This design was run with modified .lib files in place of the original ASAP7 PDK's. Gate delays, capacitances and power were changed (see the excerpt below), so these are not the results of the original ASAP7. The PDK's .lef, .gds and wire RC files are unchanged.

[src/rtl/tmds_channel_decoder.sv]
// TMDS receive channel: bit-slip word alignment on control tokens, then 10b->8b/2b decode.
// Optional macro TMDS_DECODER_ERR_COUNT_EN adds a saturating alignment-error counter port.
module tmds_channel_decoder #(
  parameter int SEARCH_TIMEOUT = 16,
  parameter int LOCK_TOKENS    = 8,
  parameter int LOSS_TIMEOUT   = 4096
) (
  input  logic       clk,
  input  logic       rst,
  input  logic [9:0] raw_in,
  output logic [7:0] data_out,
  output logic [1:0] ctrl_out,
  output logic       de_out,
  output logic       locked,
  output logic [3:0] slip_offset,
  output logic       lock_lost
`ifdef TMDS_DECODER_ERR_COUNT_EN
  ,
  output logic [15:0] err_count
`endif
);

  localparam int TMO_W  = (SEARCH_TIMEOUT > 1) ? $clog2(SEARCH_TIMEOUT) : 1;
  localparam int VCNT_W = $clog2(LOCK_TOKENS + 1);
  localparam int LCNT_W = $clog2(LOSS_TIMEOUT + 1);

  localparam logic [TMO_W-1:0]  TMO_LAST  = TMO_W'(SEARCH_TIMEOUT - 1);
  localparam logic [VCNT_W-1:0] VCNT_DONE = VCNT_W'(LOCK_TOKENS);
  localparam logic [LCNT_W-1:0] LCNT_LAST = LCNT_W'(LOSS_TIMEOUT - 1);

  typedef enum logic [1:0] {
    ST_SEARCH = 2'd0,
    ST_VERIFY = 2'd1,
    ST_LOCKED = 2'd2
  } state_t;

  // Bit 0 of the result is the token-seen flag, bits 2:1 the control value {C1,C0}.
  function automatic logic [2:0] token_lookup(input logic [9:0] w);
    logic [2:0] r;
    case (w)
      10'b1101010100: r = 3'b001;
      10'b0010101011: r = 3'b011;
      10'b0101010100: r = 3'b101;
      10'b1010101011: r = 3'b111;
      default:        r = 3'b000;
    endcase
    return r;
  endfunction

  function automatic logic [7:0] tmds_decode(input logic [9:0] w);
    logic [7:0] d;
    logic [7:0] q;
    d    = w[9] ? ~w[7:0] : w[7:0];
    q    = 8'd0;
    q[0] = d[0];
    for (int i = 1; i < 8; i++) begin
      q[i] = w[8] ? (d[i] ^ d[i-1]) : ~(d[i] ^ d[i-1]);
    end
    return q;
  endfunction

  state_t            state_r, state_s;
  logic [9:0]        cur_r, prev_r;
  logic [3:0]        offset_r, offset_s, offset_inc_s;
  logic [TMO_W-1:0]  tmo_r, tmo_s;
  logic [VCNT_W-1:0] vcnt_r, vcnt_s;
  logic [LCNT_W-1:0] lcnt_r, lcnt_s;
  logic              lost_s, abort_s;
  logic [19:0]       pair_s;
  logic [9:0]        win_s;
  logic [2:0]        tok_s;

  assign pair_s       = {cur_r, prev_r};
  assign win_s        = 10'(pair_s >> offset_r);
  assign tok_s        = token_lookup(win_s);
  assign offset_inc_s = (offset_r == 4'd9) ? 4'd0 : offset_r + 4'd1;
  assign slip_offset  = offset_r;

  // Alignment FSM next-state: search/slip, token verification, lock supervision.
  always_comb begin
    state_s  = state_r;
    offset_s = offset_r;
    tmo_s    = tmo_r;
    vcnt_s   = vcnt_r;
    lcnt_s   = lcnt_r;
    lost_s   = 1'b0;
    abort_s  = 1'b0;
    case (state_r)
      ST_SEARCH: begin
        if (tok_s[0]) begin
          state_s = ST_VERIFY;
          vcnt_s  = VCNT_W'(1);
          tmo_s   = '0;
        end else if (tmo_r == TMO_LAST) begin
          offset_s = offset_inc_s;
          tmo_s    = '0;
        end else begin
          tmo_s = tmo_r + TMO_W'(1);
        end
      end
      ST_VERIFY: begin
        // Lock is declared once the counter has been registered at its target.
        if (vcnt_r == VCNT_DONE) begin
          state_s = ST_LOCKED;
          vcnt_s  = '0;
          lcnt_s  = '0;
        end else if (tok_s[0]) begin
          vcnt_s = vcnt_r + VCNT_W'(1);
        end else begin
          state_s  = ST_SEARCH;
          offset_s = offset_inc_s;
          tmo_s    = '0;
          vcnt_s   = '0;
          abort_s  = 1'b1;
        end
      end
      ST_LOCKED: begin
        if (tok_s[0]) begin
          lcnt_s = '0;
        end else if (lcnt_r == LCNT_LAST) begin
          state_s = ST_SEARCH;
          lcnt_s  = '0;
          tmo_s   = '0;
          lost_s  = 1'b1;
        end else begin
          lcnt_s = lcnt_r + LCNT_W'(1);
        end
      end
      default: begin
        state_s = ST_SEARCH;
      end
    endcase
  end

  // Word pipeline, FSM state and registered decode outputs.
  always_ff @(posedge clk) begin
    if (rst) begin
      cur_r     <= 10'd0;
      prev_r    <= 10'd0;
      state_r   <= ST_SEARCH;
      offset_r  <= 4'd0;
      tmo_r     <= '0;
      vcnt_r    <= '0;
      lcnt_r    <= '0;
      data_out  <= 8'd0;
      ctrl_out  <= 2'd0;
      de_out    <= 1'b0;
      locked    <= 1'b0;
      lock_lost <= 1'b0;
    end else begin
      cur_r     <= raw_in;
      prev_r    <= cur_r;
      state_r   <= state_s;
      offset_r  <= offset_s;
      tmo_r     <= tmo_s;
      vcnt_r    <= vcnt_s;
      lcnt_r    <= lcnt_s;
      locked    <= (state_s == ST_LOCKED);
      lock_lost <= lost_s;
      if (state_r != ST_LOCKED) begin
        data_out <= 8'd0;
        ctrl_out <= 2'd0;
        de_out   <= 1'b0;
      end else if (tok_s[0]) begin
        data_out <= 8'd0;
        ctrl_out <= tok_s[2:1];
        de_out   <= 1'b0;
      end else begin
        data_out <= tmds_decode(win_s);
        de_out   <= 1'b1;
      end
    end
  end

`ifdef TMDS_DECODER_ERR_COUNT_EN
  // Counts verification aborts and lock losses, saturating at all-ones.
  always_ff @(posedge clk) begin
    if (rst) begin
      err_count <= 16'd0;
    end else if ((abort_s || lost_s) && (err_count != 16'hFFFF)) begin
      err_count <= err_count + 16'd1;
    end else begin
      err_count <= err_count;
    end
  end
`endif

endmodule

[config.mk]
export PLATFORM = asap7
export DESIGN_NAME = tmds_channel_decoder
export DESIGN_NICKNAME = d
export VERILOG_FILES = /design/src/rtl/tmds_channel_decoder.sv
export SDC_FILE = /design/constraint.sdc
export NUM_CORES = 1
export LEC_CHECK = 0
export ABC_AREA = 1
export BUFFER_PORTS_ARGS = -buffer_cell BUFx2_ASAP7_75t_R
export CAP_MARGIN = 20
export CORE_ASPECT_RATIO = 0.6
export CORE_UTILIZATION = 60
export CORNER = TC
export DETAILED_ROUTE_END_ITERATION = 6
export PLACE_DENSITY = 0.81
export SLEW_MARGIN = 15
export SYNTH_ARGS = -nofsm -noshare
export SYNTH_HDL_FRONTEND = slang
export SYNTH_SLANG_ARGS = --single-unit
export TC_NLDM_LIB_FILES = /design/modified/asap7sc7p5t_AO_RVT_TT_nldm_211120.lib /design/modified/asap7sc7p5t_INVBUF_RVT_TT_nldm_220122.lib /design/modified/asap7sc7p5t_OA_RVT_TT_nldm_211120.lib /design/modified/asap7sc7p5t_SIMPLE_RVT_TT_nldm_211120.lib /design/modified/asap7sc7p5t_SEQ_RVT_TT_nldm_220123.lib
[constraint.sdc]
# times in ps, capacitances in fF
create_clock -name clk -period 590 [get_ports clk]
set_input_delay 59 -clock clk [delete_from_list [all_inputs] [get_ports clk]]
set_output_delay 59 -clock clk [all_outputs]
set_load 5 [all_outputs]
[asap7_excerpts/config.mk]
# From asap7/config.mk (excerpt)
# The design's config.mk overrides what is set with ?=.
export DONT_USE_CELLS          = *x1p*_ASAP7* *xp*_ASAP7*
export DONT_USE_CELLS          += SDF* ICG*
export IO_PLACER_H             ?= M4
export IO_PLACER_V             ?= M5
export MIN_ROUTING_LAYER       ?= M2
export MIN_CLK_ROUTING_LAYER   ?= M4
export MAX_ROUTING_LAYER       ?= M7
[asap7_excerpts/tech.lef]
# From asap7/lef/asap7_tech_1x_201209.lef (excerpt)
LAYER M2
  TYPE ROUTING ;
  DIRECTION HORIZONTAL ;
  WIDTH 0.018 ;
  PITCH 0.045 0.036 ;
END M2
LAYER M3
  TYPE ROUTING ;
  DIRECTION VERTICAL ;
  PITCH 0.036 ;
  WIDTH 0.018 ;
END M3
LAYER M4
  TYPE ROUTING ;
  DIRECTION HORIZONTAL ;
  PITCH 0.048 ;
  WIDTH 0.024 ;
END M4
LAYER M5
  TYPE ROUTING ;
  DIRECTION VERTICAL ;
  PITCH 0.048 ;
  WIDTH 0.024 ;
END M5
LAYER M6
  TYPE ROUTING ;
  DIRECTION HORIZONTAL ;
  PITCH 0.064 ;
  WIDTH 0.032 ;
END M6
LAYER M7
  TYPE ROUTING ;
  DIRECTION VERTICAL ;
  PITCH 0.064 ;
  WIDTH 0.032 ;
  TYPE ROUTING ;
  DIRECTION VERTICAL ;
END M7
# From asap7/lef/asap7sc7p5t_28_R_1x_220121a.lef (excerpt)
SITE asap7sc7p5t
  CLASS CORE ;
  SIZE 0.054 BY 0.270 ;
END asap7sc7p5t
[asap7_excerpts/setRC.tcl]
# From asap7/setRC.tcl (excerpt)
# Resistance in kohm and capacitance in fF, per um of wire. Final timing uses extracted values instead.
set_layer_rc -layer M2 -resistance 4.62311E-02 -capacitance 1.84542E-01
set_layer_rc -layer M3 -resistance 3.63251E-02 -capacitance 1.53955E-01
set_layer_rc -layer M4 -resistance 2.03083E-02 -capacitance 1.89434E-01
set_layer_rc -layer M5 -resistance 1.93005E-02 -capacitance 1.71593E-01
set_layer_rc -layer M6 -resistance 1.18619E-02 -capacitance 1.76146E-01
set_layer_rc -layer M7 -resistance 1.25311E-02 -capacitance 1.47030E-01
set_wire_rc -signal -resistance 3.23151E-02 -capacitance 1.73323E-01
set_wire_rc -clock -resistance 5.13971E-02 -capacitance 1.44549E-01
[asap7_excerpts/modified/cells.lib]
/* Modified .lib (not the original ASAP7 values) */
/* An excerpt, not the whole library; the values are the modified ones that the flow read. Cells:
   for some kinds of gate, the type with the most total area after synthesis of the first run. Some
   cells of the worst setup path after synthesis of the first run are included. Delay tables are
   given for some arcs of that path, cut to the rows and columns near its slews and loads. Where
   several tables fit an arc's edges, the slowest sets its delay; tables that set no delay on this
   path are left out. Further tables are examples, with their first few index points only. Units and
   nominal conditions, the same in each file, are given once. Everything else is left out. */
/* /design/modified/asap7sc7p5t_AO_RVT_TT_nldm_211120.lib (modified) */
library (asap7sc7p5t_AO_RVT_TT_nldm_211120) {
  delay_model : table_lookup;
  capacitive_load_unit (1,ff);
  leakage_power_unit : "1pW";
  time_unit : "1ps";
  voltage_unit : "1V";
  input_threshold_pct_fall : 50;
  input_threshold_pct_rise : 50;
  nom_voltage : 0.7;
  output_threshold_pct_fall : 50;
  output_threshold_pct_rise : 50;
  slew_lower_threshold_pct_fall : 10;
  slew_lower_threshold_pct_rise : 10;
  slew_upper_threshold_pct_fall : 90;
  slew_upper_threshold_pct_rise : 90;
  lu_table_template (delay_template_7x7_x1) {
    variable_1 : input_net_transition;
    variable_2 : total_output_net_capacitance;
  }
  power_lut_template (power_template_7x7_x1) {
    variable_1 : input_transition_time;
    variable_2 : total_output_net_capacitance;
  }
  cell (AOI21x1_ASAP7_75t_R) {
    area : 0.11664;
    leakage_power () {
      value : 86.3321;
    }
    pin (Y) {
      direction : output;
      function : "(!A1 * !B) + (!A2 * !B)";
      timing () {
        related_pin : "A2";
        timing_sense : negative_unate;
        timing_type : combinational;
        cell_fall (delay_template_7x7_x1) {
          index_1 ("10, 20, 40");
          index_2 ("2.88, 5.76");
          values ( \
            "14.5225, 22.326", \
            "16.8158, 24.6434", \
            "20.7411, 29.1986" \
          );
        }
      }
      internal_power () {
        related_pin : "B";
        when : "(!A1 * !A2)";
        rise_power (power_template_7x7_x1) {
          index_1 ("5, 10");
          index_2 ("0.36, 0.72, 1.44");
          values ( \
            "0.34751, 0.352917, 0.359515", \
            "0.339639, 0.346365, 0.352449" \
          );
        }
      }
    }
    pin (A1) {
      direction : input;
      capacitance : 1.67991;
      rise_capacitance : 1.65923;
      fall_capacitance : 1.67991;
    }
    pin (A2) {
      direction : input;
      capacitance : 1.45457;
      rise_capacitance : 1.45457;
      fall_capacitance : 1.45332;
    }
    pin (B) {
      direction : input;
      capacitance : 1.7129;
      rise_capacitance : 1.7129;
      fall_capacitance : 1.70992;
    }
  }
}
/* /design/modified/asap7sc7p5t_INVBUF_RVT_TT_nldm_220122.lib (modified) */
library (asap7sc7p5t_INVBUF_RVT_TT_nldm_211120) {
  lu_table_template (delay_template_7x7_x1) {
    variable_1 : input_net_transition;
    variable_2 : total_output_net_capacitance;
  }
  cell (BUFx12f_ASAP7_75t_R) {
    area : 0.26244;
    pin (Y) {
      direction : output;
      function : "A";
      timing () {
        related_pin : "A";
        timing_sense : positive_unate;
        timing_type : combinational;
        cell_fall (delay_template_7x7_x1) {
          index_1 ("10, 20");
          index_2 ("5.76, 11.52");
          values ( \
            "19.9335, 22.5371", \
            "23.7847, 26.3788" \
          );
        }
      }
    }
    pin (A) {
      direction : input;
      capacitance : 2.74117;
      rise_capacitance : 2.74117;
      fall_capacitance : 2.73945;
    }
  }
  cell (BUFx6f_ASAP7_75t_R) {
    area : 0.1458;
    leakage_power () {
      value : 249.656;
    }
    pin (Y) {
      direction : output;
      function : "A";
    }
    pin (A) {
      direction : input;
      capacitance : 1.40736;
      rise_capacitance : 1.40598;
      fall_capacitance : 1.40736;
    }
  }
  cell (INVx1_ASAP7_75t_R) {
    area : 0.04374;
    leakage_power () {
      value : 32.23;
    }
    pin (Y) {
      direction : output;
      function : "!A";
    }
    pin (A) {
      direction : input;
      capacitance : 0.719116;
      rise_capacitance : 0.719116;
      fall_capacitance : 0.718791;
    }
  }
  cell (INVx2_ASAP7_75t_R) {
    area : 0.05832;
    pin (Y) {
      direction : output;
      function : "!A";
      timing () {
        related_pin : "A";
        timing_sense : negative_unate;
        timing_type : combinational;
        cell_rise (delay_template_7x7_x1) {
          index_1 ("20, 40, 80");
          index_2 ("1.44, 2.88, 5.76");
          values ( \
            "10.96, 14.671, 20.5727", \
            "14.7202, 19.8827, 27.5331", \
            "19.8247, 26.9702, 37.7193" \
          );
        }
      }
    }
    pin (A) {
      direction : input;
      capacitance : 1.38366;
      rise_capacitance : 1.38366;
      fall_capacitance : 1.38227;
    }
  }
}
/* /design/modified/asap7sc7p5t_OA_RVT_TT_nldm_211120.lib (modified) */
library (asap7sc7p5t_OA_RVT_TT_nldm_211120) {
  lu_table_template (delay_template_7x7_x1) {
    variable_1 : input_net_transition;
    variable_2 : total_output_net_capacitance;
  }
  power_lut_template (power_template_7x7_x1) {
    variable_1 : input_transition_time;
    variable_2 : total_output_net_capacitance;
  }
  cell (OAI21x1_ASAP7_75t_R) {
    area : 0.11664;
    leakage_power () {
      value : 64.4391;
    }
    pin (Y) {
      direction : output;
      function : "(!A1 * !A2) + (!B)";
      internal_power () {
        related_pin : "B";
        when : "(!A1 * A2)";
        rise_power (power_template_7x7_x1) {
          index_1 ("5, 10, 20");
          index_2 ("0.72, 1.44");
          values ( \
            "0.561026, 0.567052", \
            "0.544685, 0.555598", \
            "0.537583, 0.540773" \
          );
        }
      }
    }
    pin (A1) {
      direction : input;
      capacitance : 1.31263;
      rise_capacitance : 1.31263;
      fall_capacitance : 1.29452;
    }
    pin (A2) {
      direction : input;
      capacitance : 1.12395;
      rise_capacitance : 1.12395;
      fall_capacitance : 1.12386;
    }
    pin (B) {
      direction : input;
      capacitance : 1.47581;
      rise_capacitance : 1.47329;
      fall_capacitance : 1.47581;
    }
  }
  cell (OAI22x1_ASAP7_75t_R) {
    area : 0.1458;
    pin (Y) {
      direction : output;
      function : "(!A1 * !A2) + (!B1 * !B2)";
      timing () {
        related_pin : "B2";
        timing_sense : negative_unate;
        timing_type : combinational;
        when : "(A1 * !A2 * !B1)";
        cell_fall (delay_template_7x7_x1) {
          index_1 ("10, 20");
          index_2 ("2.88, 5.76, 11.52");
          values ( \
            "15.9759, 23.8302, 39.3898", \
            "18.2391, 26.1235, 41.7452" \
          );
        }
      }
    }
    pin (A1) {
      direction : input;
      capacitance : 1.26292;
      rise_capacitance : 1.24398;
      fall_capacitance : 1.26292;
    }
    pin (A2) {
      direction : input;
      capacitance : 1.42568;
      rise_capacitance : 1.42568;
      fall_capacitance : 1.42342;
    }
    pin (B1) {
      direction : input;
      capacitance : 1.15492;
      rise_capacitance : 1.15294;
      fall_capacitance : 1.15492;
    }
    pin (B2) {
      direction : input;
      capacitance : 1.32371;
      rise_capacitance : 1.32371;
      fall_capacitance : 1.30543;
    }
  }
}
/* /design/modified/asap7sc7p5t_SIMPLE_RVT_TT_nldm_211120.lib (modified) */
library (asap7sc7p5t_SIMPLE_RVT_TT_nldm_211120) {
  lu_table_template (delay_template_7x7_x1) {
    variable_1 : input_net_transition;
    variable_2 : total_output_net_capacitance;
  }
  cell (AND2x2_ASAP7_75t_R) {
    area : 0.08748;
    leakage_power () {
      value : 82.3823;
    }
    pin (Y) {
      direction : output;
      function : "(A * B)";
      timing () {
        related_pin : "A";
        timing_sense : positive_unate;
        timing_type : combinational;
        cell_rise (delay_template_7x7_x1) {
          index_1 ("5, 10");
          index_2 ("1.44, 2.88, 5.76");
          values ( \
            "23.9384, 28.3526, 36.0218", \
            "25.4305, 29.8314, 37.5302" \
          );
        }
      }
    }
    pin (A) {
      direction : input;
      capacitance : 0.488159;
      rise_capacitance : 0.488159;
      fall_capacitance : 0.474804;
    }
    pin (B) {
      direction : input;
      capacitance : 0.531585;
      rise_capacitance : 0.531285;
      fall_capacitance : 0.531585;
    }
  }
  cell (NAND2x1_ASAP7_75t_R) {
    area : 0.08748;
    leakage_power () {
      value : 71.1637;
    }
    pin (Y) {
      direction : output;
      function : "(!A) + (!B)";
      timing () {
        related_pin : "A";
        timing_sense : negative_unate;
        timing_type : combinational;
        cell_rise (delay_template_7x7_x1) {
          index_1 ("5, 10");
          index_2 ("0.72, 1.44, 2.88");
          values ( \
            "17.8486, 22.947, 32.8912", \
            "20.7991, 26.0649, 35.9759" \
          );
        }
      }
    }
    pin (A) {
      direction : input;
      capacitance : 1.38626;
      rise_capacitance : 1.38626;
      fall_capacitance : 1.33556;
    }
    pin (B) {
      direction : input;
      capacitance : 1.38646;
      rise_capacitance : 1.38438;
      fall_capacitance : 1.38646;
    }
  }
  cell (NOR2x1_ASAP7_75t_R) {
    area : 0.08748;
    leakage_power () {
      value : 76.3184;
    }
    pin (Y) {
      direction : output;
      function : "(!A * !B)";
      timing () {
        related_pin : "A";
        timing_sense : negative_unate;
        timing_type : combinational;
        cell_fall (delay_template_7x7_x1) {
          index_1 ("20, 40");
          index_2 ("0.72, 1.44");
          values ( \
            "21.8576, 26.2829", \
            "28.9747, 35.1838" \
          );
        }
      }
    }
    pin (A) {
      direction : input;
      capacitance : 1.27173;
      rise_capacitance : 1.22395;
      fall_capacitance : 1.27173;
    }
    pin (B) {
      direction : input;
      capacitance : 1.29182;
      rise_capacitance : 1.29182;
      fall_capacitance : 1.28868;
    }
  }
  cell (OR2x2_ASAP7_75t_R) {
    area : 0.08748;
    leakage_power () {
      value : 133.666;
    }
    pin (Y) {
      direction : output;
      function : "(A) + (B)";
    }
    pin (A) {
      direction : input;
      capacitance : 0.704337;
      rise_capacitance : 0.688687;
      fall_capacitance : 0.704337;
    }
    pin (B) {
      direction : input;
      capacitance : 0.723862;
      rise_capacitance : 0.723862;
      fall_capacitance : 0.722187;
    }
  }
  cell (OR3x1_ASAP7_75t_R) {
    area : 0.08748;
    pin (Y) {
      direction : output;
      function : "(A) + (B) + (C)";
      timing () {
        related_pin : "A";
        timing_sense : positive_unate;
        timing_type : combinational;
        cell_rise (delay_template_7x7_x1) {
          index_1 ("10, 20");
          index_2 ("0.72, 1.44");
          values ( \
            "14.531, 17.4939", \
            "17.3197, 20.2898" \
          );
        }
      }
    }
    pin (A) {
      direction : input;
      capacitance : 0.822198;
      rise_capacitance : 0.822198;
      fall_capacitance : 0.819283;
    }
    pin (B) {
      direction : input;
      capacitance : 0.768756;
      rise_capacitance : 0.753023;
      fall_capacitance : 0.768756;
    }
    pin (C) {
      direction : input;
      capacitance : 0.769154;
      rise_capacitance : 0.751952;
      fall_capacitance : 0.769154;
    }
  }
  cell (XOR2x2_ASAP7_75t_R) {
    area : 0.16038;
    leakage_power () {
      value : 143.577;
    }
    pin (Y) {
      direction : output;
      function : "(A * !B) + (!A * B)";
      timing () {
        related_pin : "A";
        timing_sense : positive_unate;
        timing_type : combinational;
        when : "!B";
        cell_rise (delay_template_7x7_x1) {
          index_1 ("5, 10, 20");
          index_2 ("1.44, 2.88, 5.76");
          values ( \
            "21.5015, 25.1481, 31.3977", \
            "22.6275, 26.2716, 32.5211", \
            "24.7153, 28.3424, 34.5701" \
          );
        }
      }
    }
    pin (A) {
      direction : input;
      capacitance : 1.25234;
      rise_capacitance : 1.14124;
      fall_capacitance : 1.25234;
    }
    pin (B) {
      direction : input;
      capacitance : 1.32196;
      rise_capacitance : 1.32196;
      fall_capacitance : 1.3115;
    }
  }
}
/* /design/modified/asap7sc7p5t_SEQ_RVT_TT_nldm_220123.lib (modified) */
library (asap7sc7p5t_SEQ_RVT_TT_nldm_220123) {
  lu_table_template (delay_template_7x7) {
    variable_1 : input_net_transition;
    variable_2 : total_output_net_capacitance;
  }
  power_lut_template (passive_power_template_7x1) {
    variable_1 : input_transition_time;
  }
  cell (DFFHQNx1_ASAP7_75t_R) {
    area : 0.2916;
    leakage_power () {
      value : 147.032;
    }
    pin (QN) {
      direction : output;
      function : "IQN";
      timing () {
        related_pin : "CLK";
        timing_sense : non_unate;
        timing_type : rising_edge;
        cell_fall (delay_template_7x7) {
          index_1 ("5, 10, 20");
          index_2 ("0.72, 1.44, 2.88");
          values ( \
            "71.2725, 79.4877, 92.5435", \
            "74.0024, 82.2154, 95.2725", \
            "79.1385, 87.3539, 100.408" \
          );
        }
      }
    }
    pin (CLK) {
      direction : input;
      capacitance : 0.545946;
      rise_capacitance : 0.545637;
      fall_capacitance : 0.545946;
      internal_power () {
        when : "(!D * !QN)";
        fall_power (passive_power_template_7x1) {
          index_1 ("5, 10, 20");
          values ( \
            "0.631221, 0.627446, 0.620957" \
          );
        }
      }
    }
    pin (D) {
      direction : input;
      capacitance : 0.642645;
      rise_capacitance : 0.642645;
      fall_capacitance : 0.639062;
    }
    ff (IQN,IQNN) {
      clocked_on : "CLK";
      next_state : "!D";
    }
  }
}
(results with the modified .lib)
* Word-level counts from Yosys, hierarchy flattened
Index checks and enable logic that the tools add are counted.
** Storage, ports and cells
- Register bits :: 60
- Latch bits :: 0
- Memory bits (writable) :: 0
- Memory bits (read-only) :: 0
- Bits of input ports :: 12
- Output and inout port bits :: 17
- Word-level logic and storage cells :: 102
- Memories :: 0
** Operators by class
- Add/sub/neg operators :: 4
- Multipliers :: 0
- Divide/modulo/power cells :: 0
- Magnitude comparators :: 0
- Eq/ne operators :: 20
- Shift-type cells :: 1
- Multiplexer cells :: 38
- Bitwise logic cells :: 16
- Reductions and logical operators :: 11
** Operators by type and width (number)
- $mux 4 :: 14
- $mux 13 :: 3
- $pmux 13 s2 :: 1
- $eq 10x10->1 const B :: 2
- $shr 20x4->10 :: 1
- $ne 2x2->1 const B :: 9
- $pmux 4 s2 :: 2
- $add 13x1->13 const B :: 1
- $eq 13x12->1 const B :: 1
- $add 4x1->4 const B :: 3
- $eq 4x4->1 const B :: 3
- $pmux 3 s4 :: 1
- $pmux 4 s3 :: 1
- $eq 10x8->1 const B :: 1
- $eq 10x9->1 const B :: 1
- $mux 2 :: 5
- $reduce_and 5->1 :: 2
- $mux 1 :: 9
- $mux 8 :: 1
- $not 1->1 :: 8
- $not 8->8 :: 1
- $xor 1x1->1 :: 7
- $pmux 2 s3 :: 1
- $reduce_or 3->1 :: 2
- 7 further kinds :: 10

* Longest topological paths before layout
Gate-level depths: netlist of the first run.
- Word-level depth :: 7
- Mapped depth :: 16

* Least setup slack after synthesis of the first run
Ideal clock, no wire load.
- Path type :: register to register
- Start point :: register offset_r[0], in the netlist slip_offset[0]
- End point :: register tmo_r[0]
- Setup time :: 34.0 ps
- Arrival time :: 462.4 ps
- Setup slack :: 93.6 ps
- Stages on the path, launching flop included :: 16
- Path buffers :: 3
- Period minus slack after synthesis :: 496.4 ps
- Cell sequence :: DFFHQNx1 BUFx6f BUFx12f OR2x2 AOI21x1 NOR2x1 OAI21x1 AOI21x1 INVx2 OR3x1 OAI22x1 BUFx6f OAI21x1 INVx2 OR3x1 AOI21x1
** On the way
- Longest elaborated chain between the ends :: 5
- Elaborated cells on any way between the ends :: 11
- Those cells by class :: eq/ne (6); shift (1); mux (3); reduce/logical (1)
** Ends and longest elaborated chain
- start, declared :: line 64 : logic [3:0] offset_r, offset_s, offset_inc_s;
- start signal, assigned :: line 154 : offset_r <= offset_s;
- $shr 20x4->10 * :: line 74 : assign win_s = 10'(pair_s >> offset_r);
- $eq 10x10->1, or another cell as far along :: line 40 : case (w)
- $pmux 3 s4 * :: line 40
- $ne 2x2->1 (no line) / $mux 4 (equally long branches)
- $reduce_and 5->1 (no line) / $pmux 4 s3 (equally long branches)
- end signal, assigned :: line 155 : tmo_r <= tmo_s;
- end, declared :: line 65 : logic [TMO_W-1:0] tmo_r, tmo_s;
Mark *: on every way between the ends. The rest lies on a longest branch, timed or not.
A chain may end at the register's enable or synchronous reset.

* Worst setup path in the final report of the first run
- Start point :: register offset_r[0], in the netlist slip_offset[0]
- End point :: register tmo_r[3]
The elaborated chain is that of the path after synthesis.

* Use of the excerpt's cells after synthesis of the first run
** Instances and area
- DFFHQNx1 :: number 59, total area 17.204 µm²
- OAI21x1 :: number 74, total area 8.631 µm²
- AOI21x1 :: number 51, total area 5.949 µm²
- XOR2x2 :: number 23, total area 3.689 µm²
- AND2x2 :: number 41, total area 3.587 µm²
- OR2x2 :: number 40, total area 3.499 µm²
- OR3x1 :: number 37, total area 3.237 µm²
- INVx1 :: number 53, total area 2.318 µm²
- NOR2x1 :: number 18, total area 1.575 µm²
- BUFx6f :: number 10, total area 1.458 µm²
- BUFx12f :: number 4, total area 1.050 µm²
- OAI22x1 :: number 7, total area 1.021 µm²
- NAND2x1 :: number 11, total area 0.962 µm²
- INVx2 :: number 6, total area 0.350 µm²
- types not in the excerpt (20) :: number 100, total area 10.600 µm²
- total :: number 534, total area 65.129 µm²

* Cell delays on the worst setup path before layout of the first run
Ideal clock, no wire load.
** Launch
- Path type :: register to register
- Clock arrival at the launching flip-flop :: 0.0 ps
** Arc by arc
- DFFHQNx1 :: pins CLK->QN, transitions rise->fall, input slew 0.0 ps, load 2.79 fF, arc delay 89.0 ps
- BUFx6f :: pins A->Y, transitions fall->fall, input slew 53.9 ps, load 10.36 fF, arc delay 39.3 ps
- BUFx12f :: pins A->Y, transitions fall->fall, input slew 19.6 ps, load 9.10 fF, arc delay 25.1 ps
- OR2x2 :: pins B->Y, transitions fall->fall, input slew 11.9 ps, load 3.36 fF, arc delay 28.2 ps
- AOI21x1 :: pins A1->Y, transitions fall->rise, input slew 17.8 ps, load 2.54 fF, arc delay 19.3 ps
- NOR2x1 :: pins A->Y, transitions rise->fall, input slew 28.2 ps, load 1.12 fF, arc delay 27.7 ps
- OAI21x1 :: pins A2->Y, transitions fall->rise, input slew 27.9 ps, load 1.45 fF, arc delay 18.0 ps
- AOI21x1 :: pins A2->Y, transitions rise->fall, input slew 24.4 ps, load 4.94 fF, arc delay 23.4 ps
- INVx2 :: pins A->Y, transitions fall->rise, input slew 36.4 ps, load 2.28 fF, arc delay 16.9 ps
- OR3x1 :: pins A->Y, transitions rise->rise, input slew 19.1 ps, load 1.32 fF, arc delay 19.6 ps
- OAI22x1 :: pins B2->Y, transitions rise->fall, input slew 14.9 ps, load 4.72 fF, arc delay 22.1 ps
- BUFx6f :: pins A->Y, transitions fall->fall, input slew 34.8 ps, load 9.76 fF, arc delay 33.8 ps
- OAI21x1 :: pins A2->Y, transitions fall->rise, input slew 18.1 ps, load 7.46 fF, arc delay 38.1 ps
- INVx2 :: pins A->Y, transitions rise->fall, input slew 76.0 ps, load 1.54 fF, arc delay 16.3 ps
- OR3x1 :: pins B->Y, transitions fall->fall, input slew 19.3 ps, load 1.45 fF, arc delay 33.4 ps
- AOI21x1 :: pins A2->Y, transitions fall->rise, input slew 16.6 ps, load 0.64 fF, arc delay 12.3 ps
** End of the path
- Arrival time :: 462.4 ps
- Data required time :: 556.0 ps
- Setup slack :: 93.6 ps

(results with the modified .lib)
==> results of run 1 <==
-- cells by family after synthesis --
kind of cell / Yosys count
flops: 59
buf+inv: 93
simple gates: 181
xor+xnor: 25
compound gates: 176
-- area by class of cell --
type / count / area [um^2]
multi-input combinational: 382 / 41.0
clock inverter: 3 / 0.248
inverter: 60 / 2.76
fill: 533 / 36.3
tap: 58 / 1.69
timing repair buffer: 52 / 4.24
clock buffer: 13 / 1.34
sequential: 59 / 17.3
-- repair_timing --
| action | 4_1_cts | 5_1_grt |
|---|---|---|
| endpoints found under the hold margin | 0 | 9 |
| hold buffers | 0 | 9 |
| gates resized for setup | 0 | 0 |
-- worst max-delay path by stage --
stage | from | to
floorplan | slip_offset[0] | tmo_r[0]
finish | slip_offset[0] | tmo_r[3]
CTS | slip_offset[0] | tmo_r[3]
global placement | slip_offset[0] | tmo_r[3]
detailed placement | slip_offset[0] | tmo_r[2]
global route | slip_offset[0] | tmo_r[3]
-- layout by cell type (no fill, tap or decap), types with 3 or more instances in the layout --
cell / netlist / layout
DFFHQNx1: 59 / 55
BUFx4: 1 / 9
AO32x1: 9 / 9
BUFx6f: 10 / 4
OR4x1: 5 / 5
NOR2x2: 4 / 4
OAI22x1: 7 / 7
OR2x2: 40 / 40
AO21x1: 21 / 21
NAND2x1: 11 / 11
OA21x2: 5 / 5
BUFx3: 3 / 11
AND2x2: 41 / 41
BUFx2: 11 / 38
AOI211x1: 5 / 5
XOR2x2: 23 / 23
DFFHQNx2: 0 / 4
AND2x4: 3 / 3
INVx1: 53 / 53
OAI21x1: 74 / 74
INVx2: 6 / 6
NOR2x1: 18 / 18
BUFx4f: 4 / 3
AND3x1: 17 / 17
OR3x1: 37 / 37
AOI21x1: 51 / 51
-- metal layers --
metal / part of all wire (%) / GRT usage [%]
M2: 41 / 25.9
M3: 42 / 17.8
M4: 15 / 4.16
M5: 1.9 / 2.01
M6: 0 / 0
M7: 0 / 0
-- registers in the layout (all words and copies together) (netlist names) --
signal	flops
data_out	8
slip_offset	4
vcnt_r	4
cur_r	10
state_r	1
locked	1
tmo_r	4
ctrl_out	2
prev_r	10
lcnt_r	13
de_out	1
lock_lost	1
-- per-stage QoR --
stage          utilization (%)  cell area (um^2)  setup slack (ps)
2_1_floorplan                -              65.1              93.6
3_3_place_gp              63.3              66.3              46.3
3_5_place_dp              63.3              66.3              39.6
4_1_cts                   64.8              67.9              28.3
5_1_grt                   65.4              68.6              7.59
6_report                  65.4              68.6              24.8
-- critical path: stages (launching register included) --
cell and delay (ps):
DFFHQNx2 109, INVx2 51, BUFx3 47, OR2x2 27, AOI21x1 14, OAI21x1 14
AND2x2 28, OAI21x1 27, OR2x2 32, OR3x1 29, OAI22x1 16, BUFx3 43
OAI21x1 38, AND2x4 44, AOI211x1 15
-- power breakdown --
| group | internal (mW) | total [mW] | switching, mW |
|---|---|---|---|
| clock | 0.0660 | 0.117 | 0.0514 |
| combinational | 0.0239 | 0.0408 | 0.0169 |
| sequential | 0.132 | 0.136 | 0.00395 |
==> flow_metrics.py, run 1 <==
metrics = {
    "cts": {
        "numCtsBuffers": 9,
        "cts_tree": "done",
        "cts-root-buf": "BUFx4",
        "cts_setup_buffers": 0,
        "ctsLongestPathBuffers": 2,
        "insertion_delay_ps": 72,
        "clk_pin_slew_worst_paths_ps": 26,
        "h-tree-depth": 3,
        "cts_sinks": 59,
    },
    "logic_synthesis": {
        "synth_most_common_cell": "OAI21x1",
        "seq_area_frac_synth_pct": 26.4,
        "synthesis.area_um2": 65.1,
        "yosys.area.top_type": "DFFHQNx1",
        "syn_inst": 534,
        "synth-xor-area-share_pct": 6.16,
        "synth-compound-area-share_pct": 31.4,
        "ys_ff_latch": 59,
        "synth_ff_type": "DFFHQNx1",
        "ys_top_cells_by_area": "DFFHQNx1 26%, OAI21x1 13%, AOI21x1 9.1%",
        "synth_comb_area_leader": "compound AO/OA/AOI/OAI gates",
        "yosysWarnings": 1,
        "async_reset_ff_share_pct": 0,
        "yosysUniqueCellTypes": 34,
        "synth-simple-area-share_pct": 25.4,
        "syn-num-nets": 546,
        "synth_top_area_share_pct": 26.4,
        "synthAdderAreaFrac_pct": 0,
        "synthTopCellsByCount": "74 x OAI21x1, 59 x DFFHQNx1, 53 x INVx1, 51 x AOI21x1, 41 x AND2x2",
        "synth_area_per_cell_um2": 0.122,
    },
    "routing": {
        "remaining_drc_errors": 0,
        "wl_m3_um": 533,
        "routed_wl_um": 1260,
        "num_vias": 4696,
        "wire_per_inst_um": 2.01,
        "drt_iter0_markers": 107,
        "dr.pass1.iters": 4,
        "wl_m4_um": 184,
        "wl_m2_um": 520,
        "antenna_left": 0,
        "viasPerCell": 7.49,
    },
    "global_routing": {
        "grt_pass1_vias": 4141,
        "gr-total-overflow": 0,
        "grtUsageTotal_pct": 10.2,
        "grt_pass1_wl_um": 2030,
        "grt_max_degree": 38,
    },
    "critical_path": {
        "r2r-end": "tmo_r[3]",
        "worstPathMaxFanout": 19,
        "crit_type": "flop to flop",
        "required_ps": 638,
        "r2r_cells": 14,
        "cp-end-kind": "flop",
        "arrival_ps": 614,
        "r2r_start": "slip_offset[0]",
        "cp-start-kind": "flop",
        "reg2reg_slack_ps": 25,
    },
    "power": {
        "p_leak_nw": 44.7,
        "power_density_mw_per_mm2": 4280,
        "peakVddDrop_mv": 1.57,
        "power.total_uw": 294,
    },
    "timing": {
        "period_share_pct": 95.8,
        "drv_slew": 0,
        "worstMarginPinSlew_ps": 170,
        "maxSlewHeadroom_pct": 46.9,
        "min_period_ps": 565,
        "skew_ps": 4.74,
        "rsz0062_at_grt": "no",
        "finalSetupViolCount": 0,
        "setup_tns_ps": 0,
        "holdWs_ps": 3.15,
        "hold_viol": 0,
        "timing.fmax_ghz": 1.77,
    },
    "die": {
        "core.rowCount": 29,
        "coreArea_um2": 105,
        "die_y_um": 10.1,
        "top_level_ports": 29,
        "die_w_um": 15.5,
        "start_util_pct": 62.1,
        "dieArea_um2": 156,
    },
    "placed_design": {
        "numPortBuffers": 28,
        "place_inst": 602,
        "post-dp-hpwl_um": 1010,
        "place.gp.congestion": 0.583,
    },
    "job": {
        "cap_violations": 0,
    },
    "cells_and_area": {
        "final_cells": 627,
        "drive_above_1_share_pct": 35.5,
        "diodes": 0,
        "fin_nets": 576,
        "syn2layout_area_growth_pct": 5.28,
    },
    "hold_path": {
        "hold_end": "cur_r[9]",
        "holdCritStartpoint": "raw_in[9]",
        "hold_path_class": "input port to flop",
        "hold_depth": 2,
    },
    "status": {
        "status": "complete, no violations",
    },
}
Power figures use the tool's default switching activity.
==> run 2, diff against run 1 <==
REMOVE_ABC_BUFFERS = 1   (was not set)
(results with the modified .lib)
==> flow_metrics.py, run 2 (same netlist as run 1, synthesis figures left out) <==
metrics = {
    "cts": {
        "cts_sinks": 59,
        "insertion_delay_ps": 70,
        "cts_resized": 0,
        "numCtsBuffers": 9,
        "cts_setup_buffers": 0,
        "ctsLongestPathBuffers": 2,
        "cts_tree": "done",
        "cts-root-buf": "BUFx4",
        "clk_pin_slew_worst_paths_ps": 24,
        "h-tree-depth": 3,
        "ctsHoldBuffers": 0,
    },
    "timing": {
        "min_period_ps": 576,
        "finalSetupViolCount": 0,
        "period_share_pct": 97.6,
        "fin_ws_ps": 14.4,
        "holdWs_ps": 5.33,
        "setup_tns_ps": 0,
        "skew_ps": 5.05,
        "timing.fmax_ghz": 1.74,
        "worstMarginPinSlew_ps": 171,
        "hold_viol": 0,
        "drv_slew": 0,
        "rsz0062_at_grt": "no",
        "maxSlewHeadroom_pct": 46.5,
    },
    "die": {
        "start_util_pct": 62.1,
        "coreArea_um2": 105,
        "core.rowCount": 29,
        "die_w_um": 15.5,
        "die_y_um": 10.1,
        "dieArea_um2": 156,
        "top_level_ports": 29,
    },
    "routing": {
        "wire_per_inst_um": 1.94,
        "antenna_left": 0,
        "viasPerCell": 7.54,
        "dr.pass1.iters": 4,
        "num_vias": 4700,
        "remaining_drc_errors": 0,
        "routed_wl_um": 1210,
        "drt_iter0_markers": 95,
    },
    "cells_and_area": {
        "drive_above_1_share_pct": 35.0,
        "finalInstanceArea_um2": 68.3,
        "final_common_cell": "OAI21x1",
        "final_cell_mix": "74 x OAI21x1, 55 x DFFHQNx1, 53 x INVx1",
        "n_fill_cell": 563,
        "largest_reg_flops": 13,
        "fin_nets": 572,
        "largest-register": "lcnt_r",
        "syn2layout_area_growth_pct": 4.86,
        "top_regs": "lcnt_r (13), cur_r (10), prev_r (10)",
        "diodes": 0,
    },
    "job": {
        "cap_violations": 0,
    },
    "critical_path": {
        "cp-end-kind": "flop",
        "required_ps": 638,
        "arrival_ps": 624,
        "worstPathMaxFanout": 15,
        "crit_start": "slip_offset[0]",
        "cp-start-kind": "flop",
        "crit_type": "flop to flop",
        "r2r_start": "slip_offset[0]",
    },
    "hold_path": {
        "hold_path_class": "input port to flop",
        "holdCritStartpoint": "raw_in[1]",
    },
    "power": {
        "peakVddDrop_mv": 1.46,
        "power_density_mw_per_mm2": 4380,
        "power.total_uw": 299,
        "p_leak_nw": 44.3,
    },
    "global_routing": {
        "grtUsageTotal_pct": 9.98,
        "gr-total-overflow": 0,
        "grt_pass1_wl_um": 2010,
        "grt_pass1_vias": 4220,
        "grt_max_degree": 40,
    },
    "placed_design": {
        "post-dp-hpwl_um": 935,
        "place.gp.congestion": 0.566,
        "numPortBuffers": 28,
        "placed_cell_area_um2": 66.1,
        "pre_cts_slack_ps": 31.8,
    },
    "status": {
        "status": "complete, no violations",
    },
}
## run 2: changes by cell type in the layout (fill, tap and decap cells not counted), sizes merged
| cell | previous run | this run |
|---|---|---|
| BUF | 65 | 63 |
| INV | 63 | 61 |
## run 2: layout make-up
type,count,area [um^2],area share (%)
Sequential cell,59,17.3,25.3
Clock inverter,1,0.0729,0.107
Multi-Input combinational cell,382,41.0,60.1
Timing Repair Buffer,48,3.91,5.72
Clock buffer,15,1.57,2.31
Inverter,60,2.76,4.04
Tap cell,58,1.69,2.48
## run 2: per-stage QoR
stage	util, %	cells
floorplan	-	501
global placement	63.0	599
detailed placement	63.0	599
CTS	64.6	615
global route	65.1	623
finish	65.1	623
## run 2: final timing paths
kind	endpoint	slack [ps]	depth (start not counted)
setup / recovery	tmo_r[2]	14	14
hold / removal	cur_r[1]	5	2
setup reg to reg	tmo_r[2]	14	14
hold reg to reg	lcnt_r[12]	100	2
## run 2: layer usage
layer  vias up  GRT usage (%)  wire length [um]
M7           -              0                 0
M6           0              0                 0
M5           0           2.09                23
M2        2516           26.1               508
M3         316           17.3               519
M1        1845              -                 -
M4          23           3.06               156
## run 2: critical path, cell delays in order (launching register included)
cell,delay [ps]
DFFHQNx2,109
INVx2,49
BUFx6f,42
OR2x2,27
AOI21x1,14
OR2x2,35
OAI21x1,15
OAI21x1,31
OR2x2,32
OR3x1,29
OAI22x1,16
BUFx3,42
OAI21x1,40
AND2x4,45
AOI211x1,15
## run 2: power breakdown
part           internal (mW)  switching [mW]  total [mW]  leakage (nW)
Combinational         0.0237          0.0166      0.0403          34.7
Clock                 0.0761          0.0473       0.123          1.18
Sequential             0.132         0.00390       0.136          8.50
Total                  0.231          0.0677       0.299          44.3
==> run 3, diff against run 2 <==
CORE_ASPECT_RATIO = not set   (was 0.6)
(results with the modified .lib)
==> flow_metrics.py, run 3 (same netlist as run 1, synthesis figures left out) <==
metrics = {
    "die": {
        "start_util_pct": 61.2,
        "top_level_ports": 29,
        "core.rowCount": 38,
        "dieArea_um2": 154,
        "coreArea_um2": 106,
        "die_y_um": 12.4,
        "die_w_um": 12.4,
    },
    "power": {
        "power_switching_uw": 68.2,
        "p_clk_share_pct": 34.5,
        "p_int_uw": 200,
        "sequentialPowerShare_pct": 50.3,
        "pwr-share-comb_pct": 15.2,
        "p_leak_nw": 44.1,
        "peakVddDrop_mv": 1.78,
        "power_switching_share_pct": 25.4,
        "power_density_mw_per_mm2": 3910,
    },
    "critical_path": {
        "r2r_cells": 12,
        "slowest_delay_ps": 108,
        "cp_common_cell": "OAI21x1",
        "cp-end-kind": "flop",
        "r2r-end": "slip_offset[1]",
        "cp-start-kind": "flop",
        "reg2reg_slack_ps": 12,
        "crit_type": "flop to flop",
        "crit_path_end": "slip_offset[1]",
        "cpMaxStageDelayCell": "DFFHQNx2",
        "worstPathMaxFanout": 37,
        "crit_start": "slip_offset[0]",
        "required_ps": 642,
        "crit_chain": "BUFx4f -> OR2x2 -> AOI21x1 -> OAI21x1 -> OAI21x1 -> AOI21x1 -> OAI21x1 -> OR3x1 -> OAI22x1 -> AOI21x1 -> AO21x1 -> OAI21x1",
        "r2r_start": "slip_offset[0]",
        "arrival_ps": 630,
    },
    "placed_design": {
        "post-dp-hpwl_um": 899,
        "numPortBuffers": 28,
        "place.gp.congestion": 0.589,
        "pre_cts_slack_ps": 21.5,
    },
    "timing": {
        "holdWs_ps": 11.2,
        "timing.fmax_ghz": 1.73,
        "period_share_pct": 97.9,
        "min_period_ps": 578,
        "fin_ws_ps": 12.2,
        "skew_ps": 8.71,
        "finalSetupViolCount": 0,
        "maxSlewHeadroom_pct": 45.2,
        "hold_viol": 0,
        "rsz0062_at_grt": "no",
        "worstMarginPinSlew_ps": 175,
        "drv_slew": 0,
    },
    "cells_and_area": {
        "largest_reg_flops": 13,
        "drive_above_1_share_pct": 35.5,
        "top_regs": "lcnt_r (13), cur_r (10), prev_r (10)",
        "fin_nets": 576,
        "largest-register": "lcnt_r",
        "syn2layout_area_growth_pct": 5.44,
        "final_cell_mix": "74 x OAI21x1, 55 x DFFHQNx1, 53 x INVx1",
        "diodes": 0,
        "final_common_cell": "OAI21x1",
    },
    "routing": {
        "routed_wl_um": 1160,
        "dr.pass1.iters": 4,
        "num_vias": 4602,
        "antenna_left": 0,
        "drt_iter0_markers": 97,
        "wire_per_inst_um": 1.80,
        "viasPerCell": 7.13,
        "remaining_drc_errors": 0,
    },
    "cts": {
        "numCtsBuffers": 9,
        "cts_setup_buffers": 0,
        "insertion_delay_ps": 75,
        "h-tree-depth": 3,
        "ctsLongestPathBuffers": 2,
        "cts_sinks": 59,
        "cts-root-buf": "BUFx2",
        "clk_pin_slew_worst_paths_ps": 37,
        "cts_tree": "done",
    },
    "global_routing": {
        "grt_pass1_wl_um": 1940,
        "grt_max_degree": 38,
        "grtUsageTotal_pct": 9.73,
        "grt_pass1_vias": 4280,
        "gr-total-overflow": 0,
    },
    "hold_path": {
        "hold_path_class": "input port to flop",
    },
    "job": {
        "cap_violations": 0,
    },
    "status": {
        "status": "complete, no violations",
    },
}
==> run 3: cell count changes in the layout (fill, tap and decap cells not counted), sizes merged <==
cell  before  now
INV       61   62
BUF       63   66
==> run 3: metal layers <==
| layer | wire, um | vias up | track usage (%) |
|---|---|---|---|
| M1 | - | 1853 | - |
| M2 | 425 | 2446 | 22.2 |
| M3 | 591 | 267 | 19.9 |
| M4 | 114 | 36 | 2.55 |
| M5 | 31 | 0 | 2.69 |
| M6 | 0 | 0 | 0 |
| M7 | 0 | - | 0 |
==> run 3: area by class of cell <==
cell class,instances,area [um^2]
inverters,60,2.77
multi-input cells,382,41.0
flip-flops and latches,59,17.3
repair buffers,52,4.14
well taps,76,2.22
clock inverters,2,0.146
fillers,549,37.7
clock buffers,14,1.11
==> run 3: worst max-delay path: cells and delay by family, from the launching register on <==
kind                   cells  cell delay, ps
AO/OA/AOI/OAI              9             287
AND/OR/NAND/NOR            2              81
flip-flops                 1             107
buffers and inverters      1              60
==> run 3: through the flow <==
stage / power, mW / util [%] / TNS (ps) / instances / instance area (um^2)
after CTS: 0.269 / 64.5 / 0 / 645 / 68.6
after detailed placement: 0.180 / 62.7 / 0 / 619 / 66.6
final: 0.269 / 64.6 / 0 / 645 / 68.7
after global routing: 0.275 / 64.6 / 0 / 645 / 68.7
after floorplan: 0.174 / - / -10126 / 501 / 61.0
after global placement: 0.179 / 62.7 / 0 / 619 / 66.6
==> run 3: power by group through the flow <==
stage	Clock, mW	Combinational [mW]	Sequential, mW
finish	0.0927	0.0407	0.135
global route	0.0976	0.0420	0.135
CTS	0.0937	0.0406	0.135
detailed placement	0	0.0388	0.141
global placement	0	0.0385	0.141
floorplan	0	0.0335	0.140
==> run 3: worst min-delay path by stage <==
stage / endpoint / depth (start not counted) / start / slack (ps)
2_1_floorplan: tmo_r[0] / 1 / rst / 48
3_3_place_gp: cur_r[1] / 2 / raw_in[1] / 84
3_5_place_dp: cur_r[7] / 2 / raw_in[7] / 84
4_1_cts: cur_r[6] / 3 / raw_in[6] / 9
5_1_grt: cur_r[0] / 3 / raw_in[0] / 5
6_report: cur_r[0] / 3 / raw_in[0] / 11
==> run 3: repair_timing <==
item	4_1_cts	5_1_grt
gates resized for setup	0	3
hold endpoints to repair	10	0
hold buffers	10	0
setup endpoints to repair	0	8
